$ cat src/rtl/icache_axi_refill.sv
// ---------------------------------------------------------------------------
// icache_axi_refill
//
// Turns an L1 instruction-cache line-fill miss into a single AXI4 read burst
// and gathers the returned beats into a complete cache line. The line is
// handed back to the cache by dropping I_wait for exactly one cycle. This
// block only reads; there is no write channel.
//
// Optional build macro: ICACHE_CRITICAL_WORD_FIRST_EN
//   undefined : INCR burst from the line base, crit_valid/crit_word tied to 0
//   defined   : WRAP burst starting at the missed word, beats rotated back
//               into address order, crit_valid/crit_word give an early copy
//               of the first (critical) word
//
// Ports
//   clk, rst          clock, asynchronous active-high reset
//   I_req, I_addr     line-fill request (level) and miss address from cache
//   I_wait            stall to cache, low only in the completion cycle
//   I_line, I_err     filled line and error status of the completed fill
//   crit_valid/word   early critical-word pulse (optional feature)
//   AR*               AXI read-address channel (ARID/ARLEN/ARSIZE constant)
//   R*                AXI read-data channel
// ---------------------------------------------------------------------------
module icache_axi_refill #(
    parameter int              ADDR_W     = 32,
    parameter int              DATA_W     = 32,
    parameter int              LINE_WORDS = 4,
    parameter int              ID_W       = 4,
    parameter logic [ID_W-1:0] AXI_ID     = '0
) (
    input  logic                         clk,
    input  logic                         rst,
    input  logic                         I_req,
    input  logic [ADDR_W-1:0]            I_addr,
    output logic                         I_wait,
    output logic [LINE_WORDS*DATA_W-1:0] I_line,
    output logic                         I_err,
    output logic                         crit_valid,
    output logic [DATA_W-1:0]            crit_word,
    output logic [ID_W-1:0]              ARID,
    output logic [ADDR_W-1:0]            ARADDR,
    output logic [7:0]                   ARLEN,
    output logic [2:0]                   ARSIZE,
    output logic [1:0]                   ARBURST,
    output logic                         ARVALID,
    input  logic                         ARREADY,
    input  logic [ID_W-1:0]              RID,
    input  logic [DATA_W-1:0]            RDATA,
    input  logic [1:0]                   RRESP,
    input  logic                         RLAST,
    input  logic                         RVALID,
    output logic                         RREADY
);

    localparam int BYTES = DATA_W / 8;
    localparam int WB    = $clog2(BYTES);
    localparam int IW    = $clog2(LINE_WORDS);
    // One extra bit so an over-long burst saturates at LINE_WORDS instead of
    // wrapping back onto word 0.
    localparam int CW    = IW + 1;

    localparam logic [CW-1:0]     CNT_FULL  = CW'(LINE_WORDS);
    localparam logic [CW-1:0]     CNT_LAST  = CW'(LINE_WORDS - 1);
    localparam logic [ADDR_W-1:0] LINE_MASK = ~ADDR_W'(LINE_WORDS * BYTES - 1);

    typedef enum logic [1:0] {
        S_IDLE,
        S_AR,
        S_R,
        S_DONE
    } state_t;

    state_t                      state_q, state_d;
    logic [ADDR_W-1:0]           addr_q, addr_d;
    logic [CW-1:0]               cnt_q, cnt_d;
    logic                        err_q, err_d;
    logic [LINE_WORDS*DATA_W-1:0] line_q, line_d;

    logic                        beat;
    logic [IW-1:0]               widx;

`ifdef ICACHE_CRITICAL_WORD_FIRST_EN
    localparam logic [ADDR_W-1:0] WORD_MASK = ~ADDR_W'(BYTES - 1);

    logic                        crit_valid_q, crit_valid_d;
    logic [DATA_W-1:0]           crit_word_q, crit_word_d;

    // The slave returns the missed word first, so beat k belongs at word
    // (w0 + k) mod LINE_WORDS; the IW-bit add wraps for free.
    assign widx    = cnt_q[IW-1:0] + addr_q[WB +: IW];
    assign ARADDR  = addr_q & WORD_MASK;
    assign ARBURST = 2'b10;
    assign crit_valid = crit_valid_q;
    assign crit_word  = crit_word_q;
`else
    assign widx    = cnt_q[IW-1:0];
    assign ARADDR  = addr_q & LINE_MASK;
    assign ARBURST = 2'b01;
    assign crit_valid = 1'b0;
    assign crit_word  = '0;
`endif

    assign ARID    = AXI_ID;
    assign ARLEN   = 8'(LINE_WORDS - 1);
    assign ARSIZE  = 3'(WB);
    assign ARVALID = (state_q == S_AR);
    assign RREADY  = (state_q == S_R);
    assign beat    = RVALID && (state_q == S_R);

    assign I_wait  = I_req && (state_q != S_DONE);
    assign I_line  = line_q;
    assign I_err   = err_q;

    always_comb begin
        state_d = state_q;
        addr_d  = addr_q;
        cnt_d   = cnt_q;
        err_d   = err_q;
        line_d  = line_q;
`ifdef ICACHE_CRITICAL_WORD_FIRST_EN
        crit_valid_d = 1'b0;
        crit_word_d  = crit_word_q;
`endif
        unique case (state_q)
            S_IDLE: begin
                if (I_req) begin
                    addr_d  = I_addr;
                    err_d   = 1'b0;
                    cnt_d   = '0;
                    // Cleared here so words missing from a short burst read 0.
                    line_d  = '0;
                    state_d = S_AR;
                end
            end
            S_AR: begin
                if (ARREADY) begin
                    state_d = S_R;
                end
            end
            S_R: begin
                if (beat) begin
                    if (cnt_q < CNT_FULL) begin
                        line_d[int'(widx)*DATA_W +: DATA_W] = RDATA;
                        cnt_d = cnt_q + CW'(1);
                    end else begin
                        err_d = 1'b1;
                    end
                    if ((RRESP != 2'b00) || (RID != AXI_ID)) begin
                        err_d = 1'b1;
                    end
`ifdef ICACHE_CRITICAL_WORD_FIRST_EN
                    if (cnt_q == '0) begin
                        crit_valid_d = 1'b1;
                        crit_word_d  = RDATA;
                    end
`endif
                    if (RLAST) begin
                        // Anything but exactly LINE_WORDS beats is a bad burst.
                        if (cnt_q != CNT_LAST) begin
                            err_d = 1'b1;
                        end
                        state_d = S_DONE;
                    end
                end
            end
            S_DONE: begin
                state_d = S_IDLE;
            end
            default: begin
                state_d = S_IDLE;
            end
        endcase
    end

    always_ff @(posedge clk or posedge rst) begin
        if (rst) begin
            state_q <= S_IDLE;
            addr_q  <= '0;
            cnt_q   <= '0;
            err_q   <= 1'b0;
            line_q  <= '0;
        end else begin
            state_q <= state_d;
            addr_q  <= addr_d;
            cnt_q   <= cnt_d;
            err_q   <= err_d;
            line_q  <= line_d;
        end
    end

`ifdef ICACHE_CRITICAL_WORD_FIRST_EN
    always_ff @(posedge clk or posedge rst) begin
        if (rst) begin
            crit_valid_q <= 1'b0;
            crit_word_q  <= '0;
        end else begin
            crit_valid_q <= crit_valid_d;
            crit_word_q  <= crit_word_d;
        end
    end
`endif

endmodule

$ cat config.mk
export PLATFORM = asap7
export DESIGN_NAME = icache_axi_refill
export DESIGN_NICKNAME = d
export VERILOG_FILES = /design/src/rtl/icache_axi_refill.sv
export SDC_FILE = /design/constraint.sdc
export NUM_CORES = 1
export LEC_CHECK = 0
export BUFFER_PORTS_ARGS = -buffer_cell BUFx3_ASAP7_75t_R
export CAP_MARGIN = 30
export CORE_MARGIN = 2
export CORE_UTILIZATION = 30
export CORNER = BC
export CTS_CLUSTER_SIZE = 14
export DETAILED_ROUTE_END_ITERATION = 10
export GPL_TIMING_DRIVEN = 0
export PLACE_DENSITY_LB_ADDON = 0.2
export SETUP_SLACK_MARGIN = 40.0
export SLEW_MARGIN = 20
export SYNTH_ARGS = -nofsm -noshare
export SYNTH_HDL_FRONTEND = slang
export SYNTH_SLANG_ARGS = --single-unit
$ cat constraint.sdc
# times in ps, capacitances in fF
create_clock -name clk -period 430 [get_ports clk]
set_clock_uncertainty 15 [all_clocks]
set_input_delay 43 -clock clk [delete_from_list [all_inputs] [get_ports clk]]
set_output_delay 43 -clock clk [all_outputs]
set_load 5 [all_outputs]
==> metrics.md, run 1 <==
| Metric | Value |
|---|---|
| Setup crit start kind | `flop` |
| Initial Util | `0.306` |
| Maximum achievable frequency | `4130 MHz` |
| Filler instances | `approximately 1700` |
| Transition at the pin with the smallest max-transition slack | `86.8 ps` |
| Utilization after layout | `0.456` |
| Areal power density over the cells | `roughly 17000 nW/um2` |
| CTS tree | `done` |
| Min-Delay Path Class | `primary input to flop` |
| Count of max-cap constraint violations | `0` |
| Clock tree sinks | `162` |
| Final cell area excluding filler cells | `151 um2` |
| Final setup slack of the worst path | `188 ps` |
| Worst rel slew slack | `0.729` |
| Largest net degree at the start of global routing | `41` |
| Starting DRC count in detailed routing | `about 230` |
| Detail-routed net length per standard cell | `approximately 2.4 um` |
| GPL Wtd Cong | `~0.55` |
| Net count, final | `1328` |
| Number of detailed-route iterations in the first pass | `4` |
| Total count of hold-check failures in the final report | `0` |
| Count of buffers inserted at the top-level ports | `231` |
| First-pass GRT wire length | `approximately 5000 um` |
| Leak Pwr | `between 70 and 80 nW` |
| Seq. cell area | `between 60 and 70 um2` |
| Via total after detailed routing | `8593` |
| Cells after synthesis | `651` |
| CTS Buffer Depth | `2` |
| Count of buffers added by post-CTS timing repair for setup | `0` |
| Largest driver fanout on the critical path | `8` |
| Yosys Warn Count | `1` |
| Sum of net half-perimeters after detailed placement | `around 2500 um` |
| Mean cell area of the mapped netlist | `between 0.15 and 0.2 um2` |
| Die extent in y | `approximately 22 um` |
| Worst-skew pair later-pin latency | `about 63 ps` |
| Overflow after GRT | `0` |
| Data required, critical path | `372 ps` |
| CP Capture Type | `output port` |
| Final Max Tran Viols | `0` |
| Final count of negative-setup-slack endpoints | `0` |
| H-Tree Level Count | `4` |
| Total I/O pin count | `290` |
| Status | `complete, no violations` |
| Post-Place Cell Area | `136 um2` |
| Die Width | `22.4 um` |
| Total power after layout | `0.00262 W` |
| Cells on Worst Hold Path | `4` |
| Via count of the first global-routing pass | `a little under 8000` |
| Total routing usage reported by global routing | `0.0809` |
| Die ar. | `501 um2` |
| CTS clock-pin slew for the worst setup and hold paths | `around 12 ps` |
| Post-place setup slack | `about 210 ps` |
| TritonCTS Buffers | `17` |
| Routed wire length | `between 3000 and 4000 um` |
| Number of different library cells in the post-synthesis netlist | `27` |
| Clock tree root buffer cell | `BUFx4` |
| Cell Rows | `between 60 and 70` |
| Placeable core area | `between 300 and 400 um2` |
| Final critical-path required period | `242 ps` |
| Growth of design area from synthesis to finish | `49.2%` |
| Worst Setup Path Type | `flop to output port` |
| Footprint of the multi-input gates | `between 20 and 25 um2` |
| Unrepaired setup endpoints after global routing | `false` |
| VDD IR-drop max | `between 3000 and 4000 uV` |
| Yosys reg bits | `~160` |
| Final routed DRC violation total | `0` |
| Worst Path Arrival | `184 ps` |
| Total instance count after detailed placement | `approximately 1200` |
| Share of the yosys chip area belonging to registers | `0.606` |
| Area of the mapped netlist | `just over 100 um2` |
| Proportion of layout cells with a drive suffix above 1 | `0.453` |
| Non-filler cells in the finished layout | `1399` |
| Worst reg-to-reg path cell count | `5` |
| Part of the cycle the worst path needs | `0.564` |
| Final antenna-violating net count | `0` |
| Number of inserted diodes | `0` |
| Detail-routed via count per cell | `6.14` |
through the flow:
stage / hold slack (ps) / setup TNS [ps]
6_report: 3.98 / 0
5_1_grt: 0.115 / 0
4_1_cts: 0.434 / 0
3_5_place_dp: 31.6 / 0
3_3_place_gp: 31.3 / -6852
2_1_floorplan: 30.9 / 0
cell families (layout without fill, tap and decap cells):
family / after synthesis / after routing / share of synthesized area
AND/OR/NAND/NOR: 49 / 49 / 0.0445
other: 2 / 216 / 0.000864
flip-flops: 162 / 162 / 0.606
buffers and inverters: 266 / 666 / 0.156
AO/OA/AOI/OAI: 172 / 172 / 0.192
metal layers:
layer  part of all wire  wire length [um]  track usage  up-vias
M7                    0                 0            0        -
M5                0.049               166       0.0268        2
M1                    -                 -            -     3129
M2                 0.37              1270        0.169     4656
M4                 0.10               353       0.0409      183
M6                    0                 0            0        0
M3                 0.47              1610        0.160      623
registers in the layout, summed over array words and instances, names as in the netlist:
register,flops
addr_q,28
state_q,2
I_line,128
I_err,1
cnt_q,3
Yosys cell counts:
| cell type | count | share of area |
|---|---|---|
| BUFx3 | 3 | 0.0026 |
| BUFx6f | 15 | 0.022 |
| INVx1 | 164 | 0.071 |
| AOI21x1 | 2 | 0.0023 |
| AND5x1 | 1 | 0.0012 |
| TIEHIx1 | 1 | 0.00043 |
| OA211x2 | 1 | 0.0012 |
| INVx4 | 1 | 0.00086 |
| BUFx4f | 1 | 0.0012 |
| AND2x4 | 1 | 0.0014 |
| NAND3x1 | 1 | 0.0016 |
| AO22x1 | 2 | 0.0026 |
| BUFx2 | 82 | 0.059 |
| AND3x2 | 1 | 0.0010 |
| OR3x2 | 1 | 0.0010 |
| AO32x1 | 129 | 0.15 |
| DFFASRHQNx1 | 162 | 0.61 |
| AO21x1 | 4 | 0.0035 |
| TIELOx1 | 1 | 0.00043 |
| AND2x2 | 4 | 0.0035 |
| NAND2x1 | 2 | 0.0017 |
| OAI21x1 | 1 | 0.0012 |
| OR3x1 | 4 | 0.0035 |
| OR2x2 | 29 | 0.025 |
| OA21x2 | 33 | 0.033 |
| OR4x1 | 2 | 0.0020 |
| NOR2x1 | 3 | 0.0026 |
where the power goes:
group,leakage (nW),internal [W],switching (W),total [W]
clock,4.86,0.000303,0.000233,0.000536
combinational,55.0,0.000541,0.000790,0.00133
sequential,17.1,0.000695,0.0000521,0.000748
total,76.9,0.00154,0.00108,0.00262
critical path, cell delays in order, from the launching register on:
cell	delay, ps
DFFASRHQNx1	39
BUFx3	22
INVx1	20
AND2x2	21
BUFx3	17
placed cells by master (no fill, tap or decap), drive strengths merged, types with 4 or more instances in the layout:
cell type,instances
OA21,33
TIELO,50
OR3,5
BUF,492
INV,174
AND2,5
TIEHI,166
AO21,4
OR2,29
AO32,129
DFFASRHQN,162
final cells by class:
cell class / instances / area share
multi-input combinational: 221 / 0.159
buffer: 101 / 0.0565
sequential: 162 / 0.406
clock inverter: 9 / 0.00540
clock buffer: 23 / 0.0297
inverter: 165 / 0.0482
tie: 216 / 0.0625
tap: 134 / 0.0259
timing repair buffer: 368 / 0.206
path summary, 6_finish.rpt:
| path | startpoint | endpoint | slack (ps) |
|---|---|---|---|
| max in group asynchronous | rst | I_line[69] | 323 |
| min in group asynchronous | rst | I_line[13] | 9 |
| hold reg to reg | I_line[82] | I_line[82] | 32 |
| hold / removal | I_req | state_q[0] | 4 |
| setup reg to reg | cnt_q[1] | I_line[100] | 212 |
| setup / recovery | state_q[0] | ARVALID | 188 |
repair_timing:
| item | CTS | global route |
|---|---|---|
| hold buffers | 132 | 1 |
| resized for setup | 0 | 0 |
| endpoints found under the hold margin | 181 | 2 |
Power figures use the tool's default switching activity.
==> inputs of run 2 (changes only) <==
clock period = 220 ps   (was 430 ps; I/O delays follow)
==> run 2 against run 1 <==
  * First-iteration DRC count is 16% lower
  * Utilization grew 5.8 points
  * Wire length up 15%
  * Total power is 120% higher
  * Sequential cell count unchanged
  * Largest power group unchanged
==> metrics.md, run 2 (synthesized netlist as in run 1, its figures left out) <==
| Metric | Value |
|---|---|
| Status | `complete, no violations` |
| Worst-skew pair later-pin latency | `64 ps (about the same)` |
| Number of detailed-route iterations in the first pass | `4 (unchanged)` |
| Transition at the pin with the smallest max-transition slack | `126 ps (+38.8 ps)` |
| Overflow after GRT | `0 (unchanged)` |
| Total routing usage reported by global routing | `0.0908 (+0.00984)` |
| CP Capture Type | `flop` |
| Cell Rows | `67 (unchanged)` |
| Cell breakdown of the critical path | `BUFx6f, INVx4, BUFx6f, OA211x2, OR3x2, BUFx6f, AO32x1` |
| Maximum achievable frequency | `4790 MHz` |
| Detail-routed net length per standard cell | `2.49 um (+2.5%)` |
| Clock Power Share | `0.182 (-0.023)` |
| Summed negative setup slack over all endpoints | `0 ps (unchanged)` |
| CTS tree | `done` |
| Starting DRC count in detailed routing | `195 (-16%)` |
| Setup crit start kind | `flop` |
| Die ar. | `501 um2 (unchanged)` |
| Final count of negative-setup-slack endpoints | `0 (unchanged)` |
| Die Width | `22.4 um (unchanged)` |
| Worst Path Arrival | `251 ps (+67 ps)` |
| GPL Wtd Cong | `0.557 (+0.98%)` |
| Part of the cycle the worst path needs | `0.948` |
| Most frequent cells in the layout | `318 x BUFx2, 246 x BUFx3, 166 x TIEHIx1` |
| Areal power density over the cells | `33300 nW/um2 (+92%)` |
| Die extent in y | `22.4 um (unchanged)` |
| Sum of M3 wire segment lengths after detailed routing | `1860 um (+15%)` |
| CTS Buffer Depth | `2 (unchanged)` |
| TritonCTS Buffers | `17 (unchanged)` |
| Largest net degree at the start of global routing | `58 (+41%)` |
| Final Max Tran Viols | `0 (unchanged)` |
| Count of buffers inserted at the top-level ports | `231 (unchanged)` |
| Number of inserted diodes | `0 (unchanged)` |
| CTS clock-pin slew for the worst setup and hold paths | `14 ps (about the same)` |
| Relative contribution of combinational cells to total power | `0.561 (+0.052)` |
| Switching power summed over all nets | `0.00226 W (+110%)` |
| Total count of hold-check failures in the final report | `0 (unchanged)` |
| Proportion of layout cells with a drive suffix above 1 | `0.521 (+0.0677)` |
| Utilization after layout | `0.515 (+0.0584)` |
| Via count of the first global-routing pass | `8912 (+15%)` |
| Net count, final | `1492 (+12%)` |
| Routed wire length | `3890 um (+15%)` |
| Final antenna-violating net count | `0 (unchanged)` |
| Growth of design area from synthesis to finish | `68.2%` |
| Internal power contribution | `0.00342 W (+120%)` |
| Worst rel slew slack | `0.607 (-0.121)` |
| Via total after detailed routing | `9657 (+12%)` |
| Wire length on M4 | `440 um (+25%)` |
| Part of the total power dissipated in sequential elements | `0.257 (-0.029)` |
| Sum of net half-perimeters after detailed placement | `2530 um (-0.13%)` |
| Sw Share | `0.398 (-0.0131)` |
| Clock tree sinks | `162 (unchanged)` |
| Critical Path Most Common Cell | `BUFx6f` |
| Initial Util | `0.306 (unchanged)` |
| Count of max-cap constraint violations | `0 (unchanged)` |
| Data required, critical path | `262 ps (-110 ps)` |
| First-pass GRT wire length | `5550 um (+12%)` |
| Detail-routed via count per cell | `6.18 (+0.59%)` |
| H-Tree Level Count | `4 (unchanged)` |
| Leak Pwr | `96.7 nW (+26%)` |
| Placeable core area | `331 um2 (unchanged)` |
| Delay of the slowest critical-path stage | `42 ps (+3 ps)` |
| Final routed DRC violation total | `0 (unchanged)` |
| Wl on M2 | `1390 um (+9.8%)` |
| Worst Setup Path Type | `flop to flop` |
| Slowest-stage cell, CP | `DFFASRHQNx1` |
| Total I/O pin count | `290 (unchanged)` |
| Commonest non-fill, non-tap cell in the layout | `BUFx2` |
| Largest driver fanout on the critical path | `10 (+2)` |
| Min-Delay Path Class | `primary input to flop` |
| Unrepaired setup endpoints after global routing | `true` |
| Flip-flop count of the largest register after layout | `128 (unchanged)` |
| Clock tree root buffer cell | `BUFx4` |
| VDD IR-drop max | `8350 uV (+130%)` |
| Final critical-path required period | `between 200 and 250 ps` |
==> run 2: repair_timing <==
action,4_1_cts,5_1_grt
setup endpoints to repair,144,163
setup buffers,14,12
endpoints found under the hold margin,231,4
gates resized for setup,100,39
hold buffers,247,4
pin swaps,75,43
gates cloned,15,6
==> run 2: layout make-up <==
type | instances | area, um2
sequential | 162 | 61.4
tap | 134 | 3.91
clock buffer | 22 | 4.32
buffer | 101 | 11.7
multi-input combinational | 221 | 24.5
clock inverter | 10 | 1.08
inverter | 165 | 7.35
timing repair buffer | 532 | 46.7
tie | 216 | 9.45
fill | 1736 | 161
==> run 2: worst paths after layout <==
check	cells after the start	start	slack (ps)	end
setup reg to reg	7	state_q[1]	11	I_line[39]
max in group asynchronous	8	rst	64	I_line[25]
min in group asynchronous	6	rst	10	addr_q[23]
hold / removal	5	RRESP[0]	3	I_err
setup / recovery	7	state_q[1]	11	I_line[39]
hold reg to reg	2	I_line[108]	31	I_line[108]
==> run 2: metal layers <==
metal / share of wire / track usage
M2: 0.36 / 0.183
M7: 0 / 0
M4: 0.11 / 0.0476
M3: 0.48 / 0.181
M6: 0 / 0
M5: 0.053 / 0.0336
==> run 2: worst max-delay path, delay by kind of cell, from the launching register on <==
| kind | cells | cell delay, ps |
|---|---|---|
| AO/OA/AOI/OAI | 2 | 50 |
| AND/OR/NAND/NOR | 1 | 33 |
| flip-flops | 1 | 42 |
| buffers and inverters | 4 | 55 |
==> run 2: stage by stage <==
| stage | instance area [um2] | setup slack [ps] | instances | hold WS [ps] | total power, W |
|---|---|---|---|---|---|
| floorplan | 111 | 33.5 | 865 | 9.94 | 0.00320 |
| global placement | 135 | 7.74 | 1230 | 22.6 | 0.00405 |
| detailed placement | 136 | 6.27 | 1233 | 15.4 | 0.00406 |
| CTS | 167 | 12.1 | 1541 | 0.104 | 0.00554 |
| global route | 170 | 5.85 | 1563 | 0.157 | 0.00587 |
| finish | 170 | 11.4 | 1563 | 3.14 | 0.00568 |
==> run 2: power by group through the flow <==
stage	Combinational, W	Clock [W]	Sequential, W
after detailed placement	0.00258	0	0.00148
after CTS	0.00302	0.00105	0.00146
final	0.00319	0.00103	0.00146
after global placement	0.00257	0	0.00148
after floorplan	0.00172	0	0.00148
after global routing	0.00331	0.00108	0.00147
==> inputs of run 3 (changes only) <==
CELL_PAD_IN_SITES_DETAIL_PLACEMENT = 2   (was not set)
CELL_PAD_IN_SITES_GLOBAL_PLACEMENT = 2   (was not set)
CORE_UTILIZATION = 29   (was 30)
CTS_BUF_LIST = BUFx16f_ASAP7_75t_R   (was not set)
REMOVE_ABC_BUFFERS = 1   (was not set)
==> run 3 against run 2 <==
  * Non-clock buffer count shrank 196
  * Combinational power shrank 7.5%
  * Global-route usage shrank 0.22 points
  * First-iteration DRC count shrank 15%
  * Largest power group unchanged
  * Cell area shrank 8.5%
  * Wire length grew 8.4%
  * Critical path depth shrank 1
  * Worst hold slack gained 2.1 ps
==> metrics.md, run 3 (synthesized netlist as in run 1, its figures left out) <==
| Metric | Value |
|---|---|
| Status | `complete, no violations` |
| Filler instances | `2233 (+29%)` |
| Detail-routed net length per standard cell | `3.02 um (+21%)` |
| Switching power summed over all nets | `0.00233 W (+3.1%)` |
| Most frequent cells in the layout | `245 x BUFx3, 166 x TIEHIx1, 165 x BUFx2` |
| Via total after detailed routing | `9222 (-4.5%)` |
| Worst hold slack after final layout | `5.27 ps (+2.13 ps)` |
| Unrepaired setup endpoints after global routing | `true` |
| Hold-critical path endpoint | `addr_q[19]` |
| Critical Path Most Common Cell | `BUFx6f` |
| Worst rel slew slack | `0.721 (+0.114)` |
| TritonCTS Buffers | `17 (unchanged)` |
| Launch point of the worst hold path | `I_addr[19]` |
| Clock tree sinks | `162 (unchanged)` |
| Cell Rows | `68 (+1.5%)` |
| Sw Share | `0.413 (+0.0150)` |
| Final setup slack of the worst path | `18.2 ps (+6.81 ps)` |
| Post-place setup slack | `-136 ps (-142 ps)` |
| Clock tree root buffer cell | `BUFx16f` |
| Cell breakdown of the critical path | `BUFx6f, INVx4, OA211x2, OR3x2, BUFx6f, AO32x1` |
| Largest net degree at the start of global routing | `50 (-14%)` |
| Worst Setup Path Type | `flop to flop` |
| GPL Wtd Cong | `0.545 (-2.0%)` |
| Setup slack, reg-to-reg | `18 ps (+7 ps)` |
| Flip-flop count of the largest register after layout | `128 (unchanged)` |
| Clock Power Share | `0.217 (+0.035)` |
| Total I/O pin count | `290 (unchanged)` |
| Internal power contribution | `0.00331 W (-3.1%)` |
| Final critical-path required period | `202 ps (-6.81 ps)` |
| Total power after layout | `0.00564 W (-0.62%)` |
| Via count of the first global-routing pass | `8560 (-3.9%)` |
| Overflow after GRT | `0 (unchanged)` |
| Die extent in y | `22.7 um (+1.4%)` |
| Net count, final | `1323 (-11%)` |
| Utilization after layout | `0.456 (-0.0587)` |
| Largest driver fanout on the critical path | `6 (-4)` |
| Routed wire length | `4220 um (+8.4%)` |
| Cells on Worst Hold Path | `5 (unchanged)` |
| Commonest non-fill, non-tap cell in the layout | `BUFx3` |
| Min-Delay Path Class | `primary input to flop` |
| Starting DRC count in detailed routing | `166 (-15%)` |
| VDD IR-drop max | `11100 uV (+33%)` |
| Total count of hold-check failures in the final report | `0 (unchanged)` |
| Die Width | `22.7 um (+1.4%)` |
| Leak Pwr | `82.5 nW (-15%)` |
| Final routed DRC violation total | `0 (unchanged)` |
| Count of buffers inserted at the top-level ports | `231 (unchanged)` |
| Maximum achievable frequency | `4950 MHz (+3.4%)` |
| Initial Util | `0.296 (-0.00974)` |
| H-Tree Level Count | `4 (unchanged)` |
| Part of the total power dissipated in sequential elements | `0.260 (+0.003)` |
| Number of detailed-route iterations in the first pass | `4 (unchanged)` |
| Worst reg-to-reg path cell count | `6 (-1)` |
| Count of max-cap constraint violations | `0 (unchanged)` |
| Die ar. | `515 um2 (+2.8%)` |
| First-pass GRT wire length | `5520 um (-0.59%)` |
| Data required, critical path | `245 ps (-18 ps)` |
| CTS clock-pin slew for the worst setup and hold paths | `11 ps (-3 ps)` |
| Final Max Tran Viols | `0 (unchanged)` |
| CTS Buffer Depth | `2 (unchanged)` |
| Part of the cycle the worst path needs | `0.917 (-0.0309)` |
| Growth of design area from synthesis to finish | `54.0%` |
| Transition at the pin with the smallest max-transition slack | `89.2 ps (-36.5 ps)` |
| Worst Path Arrival | `227 ps (-24 ps)` |
| Placeable core area | `342 um2 (+3.3%)` |
| Delay of the slowest critical-path stage | `45 ps (+2 ps)` |
| Final antenna-violating net count | `0 (unchanged)` |
| Sum of net half-perimeters after detailed placement | `2310 um (-8.5%)` |
| Areal power density over the cells | `36200 nW/um2 (+8.6%)` |
| Slowest-stage cell, CP | `DFFASRHQNx1` |
| End of the worst register-to-register path | `I_line[38]` |
| Worst reg2reg path startpoint | `state_q[1]` |
| Total routing usage reported by global routing | `0.0886 (-0.00221)` |
| CTS tree | `done` |
| CP Capture Type | `flop` |
| Detail-routed via count per cell | `6.61 (+6.9%)` |
| Relative contribution of combinational cells to total power | `0.522 (-0.039)` |
| Worst-skew pair later-pin latency | `51 ps (-13 ps)` |
| Proportion of layout cells with a drive suffix above 1 | `0.456 (-0.0643)` |
| Final count of negative-setup-slack endpoints | `0 (unchanged)` |
| Number of inserted diodes | `0 (unchanged)` |
| Setup crit start kind | `flop` |
==> run 3: routing by layer <==
layer / wire (um) / part of all wire / vias up / track usage
M1: - / - / 3167 / -
M2: 1490 / 0.35 / 5257 / 0.175
M3: 2040 / 0.48 / 624 / 0.178
M4: 502 / 0.12 / 172 / 0.0544
M5: 188 / 0.045 / 2 / 0.0275
M6: 0 / 0 / 0 / 0
M7: 0 / 0 / - / 0
==> run 3: worst max path at each step <==
stage / start / to / slack, ps / cells past startpoint
after floorplan: rst / I_err / -121 / 1
after global placement: rst / I_line[122] / -246 / 2
after detailed placement: state_q[1] / I_err / -136 / 4
after CTS: state_q[1] / ARVALID / 17 / 4
after global routing: state_q[1] / I_line[98] / 15 / 6
final: state_q[1] / I_line[38] / 18 / 6
==> run 3: layout make-up <==
class	instances	area [um2]	share of cell area
sequential	162	61.4	0.394
timing repair buffer	437	38.1	0.244
multi-input combinational	248	29.2	0.187
tie	216	9.45	0.0606
inverter	165	7.41	0.0475
clock buffer	17	5.45	0.0350
tap	136	3.97	0.0254
clock inverter	15	0.977	0.00626
==> run 3: critical path: cells and delay by family, from the launching register on <==
kind                   cells  cell delay [ps]
DFF                        1               45
AOI/OAI and AO/OA          2               54
and+or+nand+nor            1               31
buffers and inverters      3               42
==> run 3: what timing repair did <==
action | CTS | global route
hold buffers | 165 | 0
endpoints found under the setup margin | 163 | 163
endpoints found under the hold margin | 185 | 0
gates resized for setup | 31 | 39
cloned | 12 | 18
setup buffers | 18 | 15
pin swaps | 7 | 73
==> run 3: through the flow <==
| step | instance area, um2 | setup TNS [ps] | std cells |
|---|---|---|---|
| 4_1_cts | 151 | 0 | 1363 |
| 3_5_place_dp | 128 | -8735 | 1136 |
| 2_1_floorplan | 102 | -27072 | 764 |
| 5_1_grt | 156 | 0 | 1396 |
| 6_report | 156 | 0 | 1396 |
| 3_3_place_gp | 126 | -53597 | 1131 |
==> run 3: power by group through the flow <==
stage	Combinational, W	Sequential [W]	Clock (W)
2_1_floorplan	0.00150	0.00150	0
3_3_place_gp	0.00234	0.00152	0
3_5_place_dp	0.00236	0.00151	0
4_1_cts	0.00269	0.00147	0.00124
5_1_grt	0.00306	0.00148	0.00127
6_report	0.00295	0.00147	0.00123
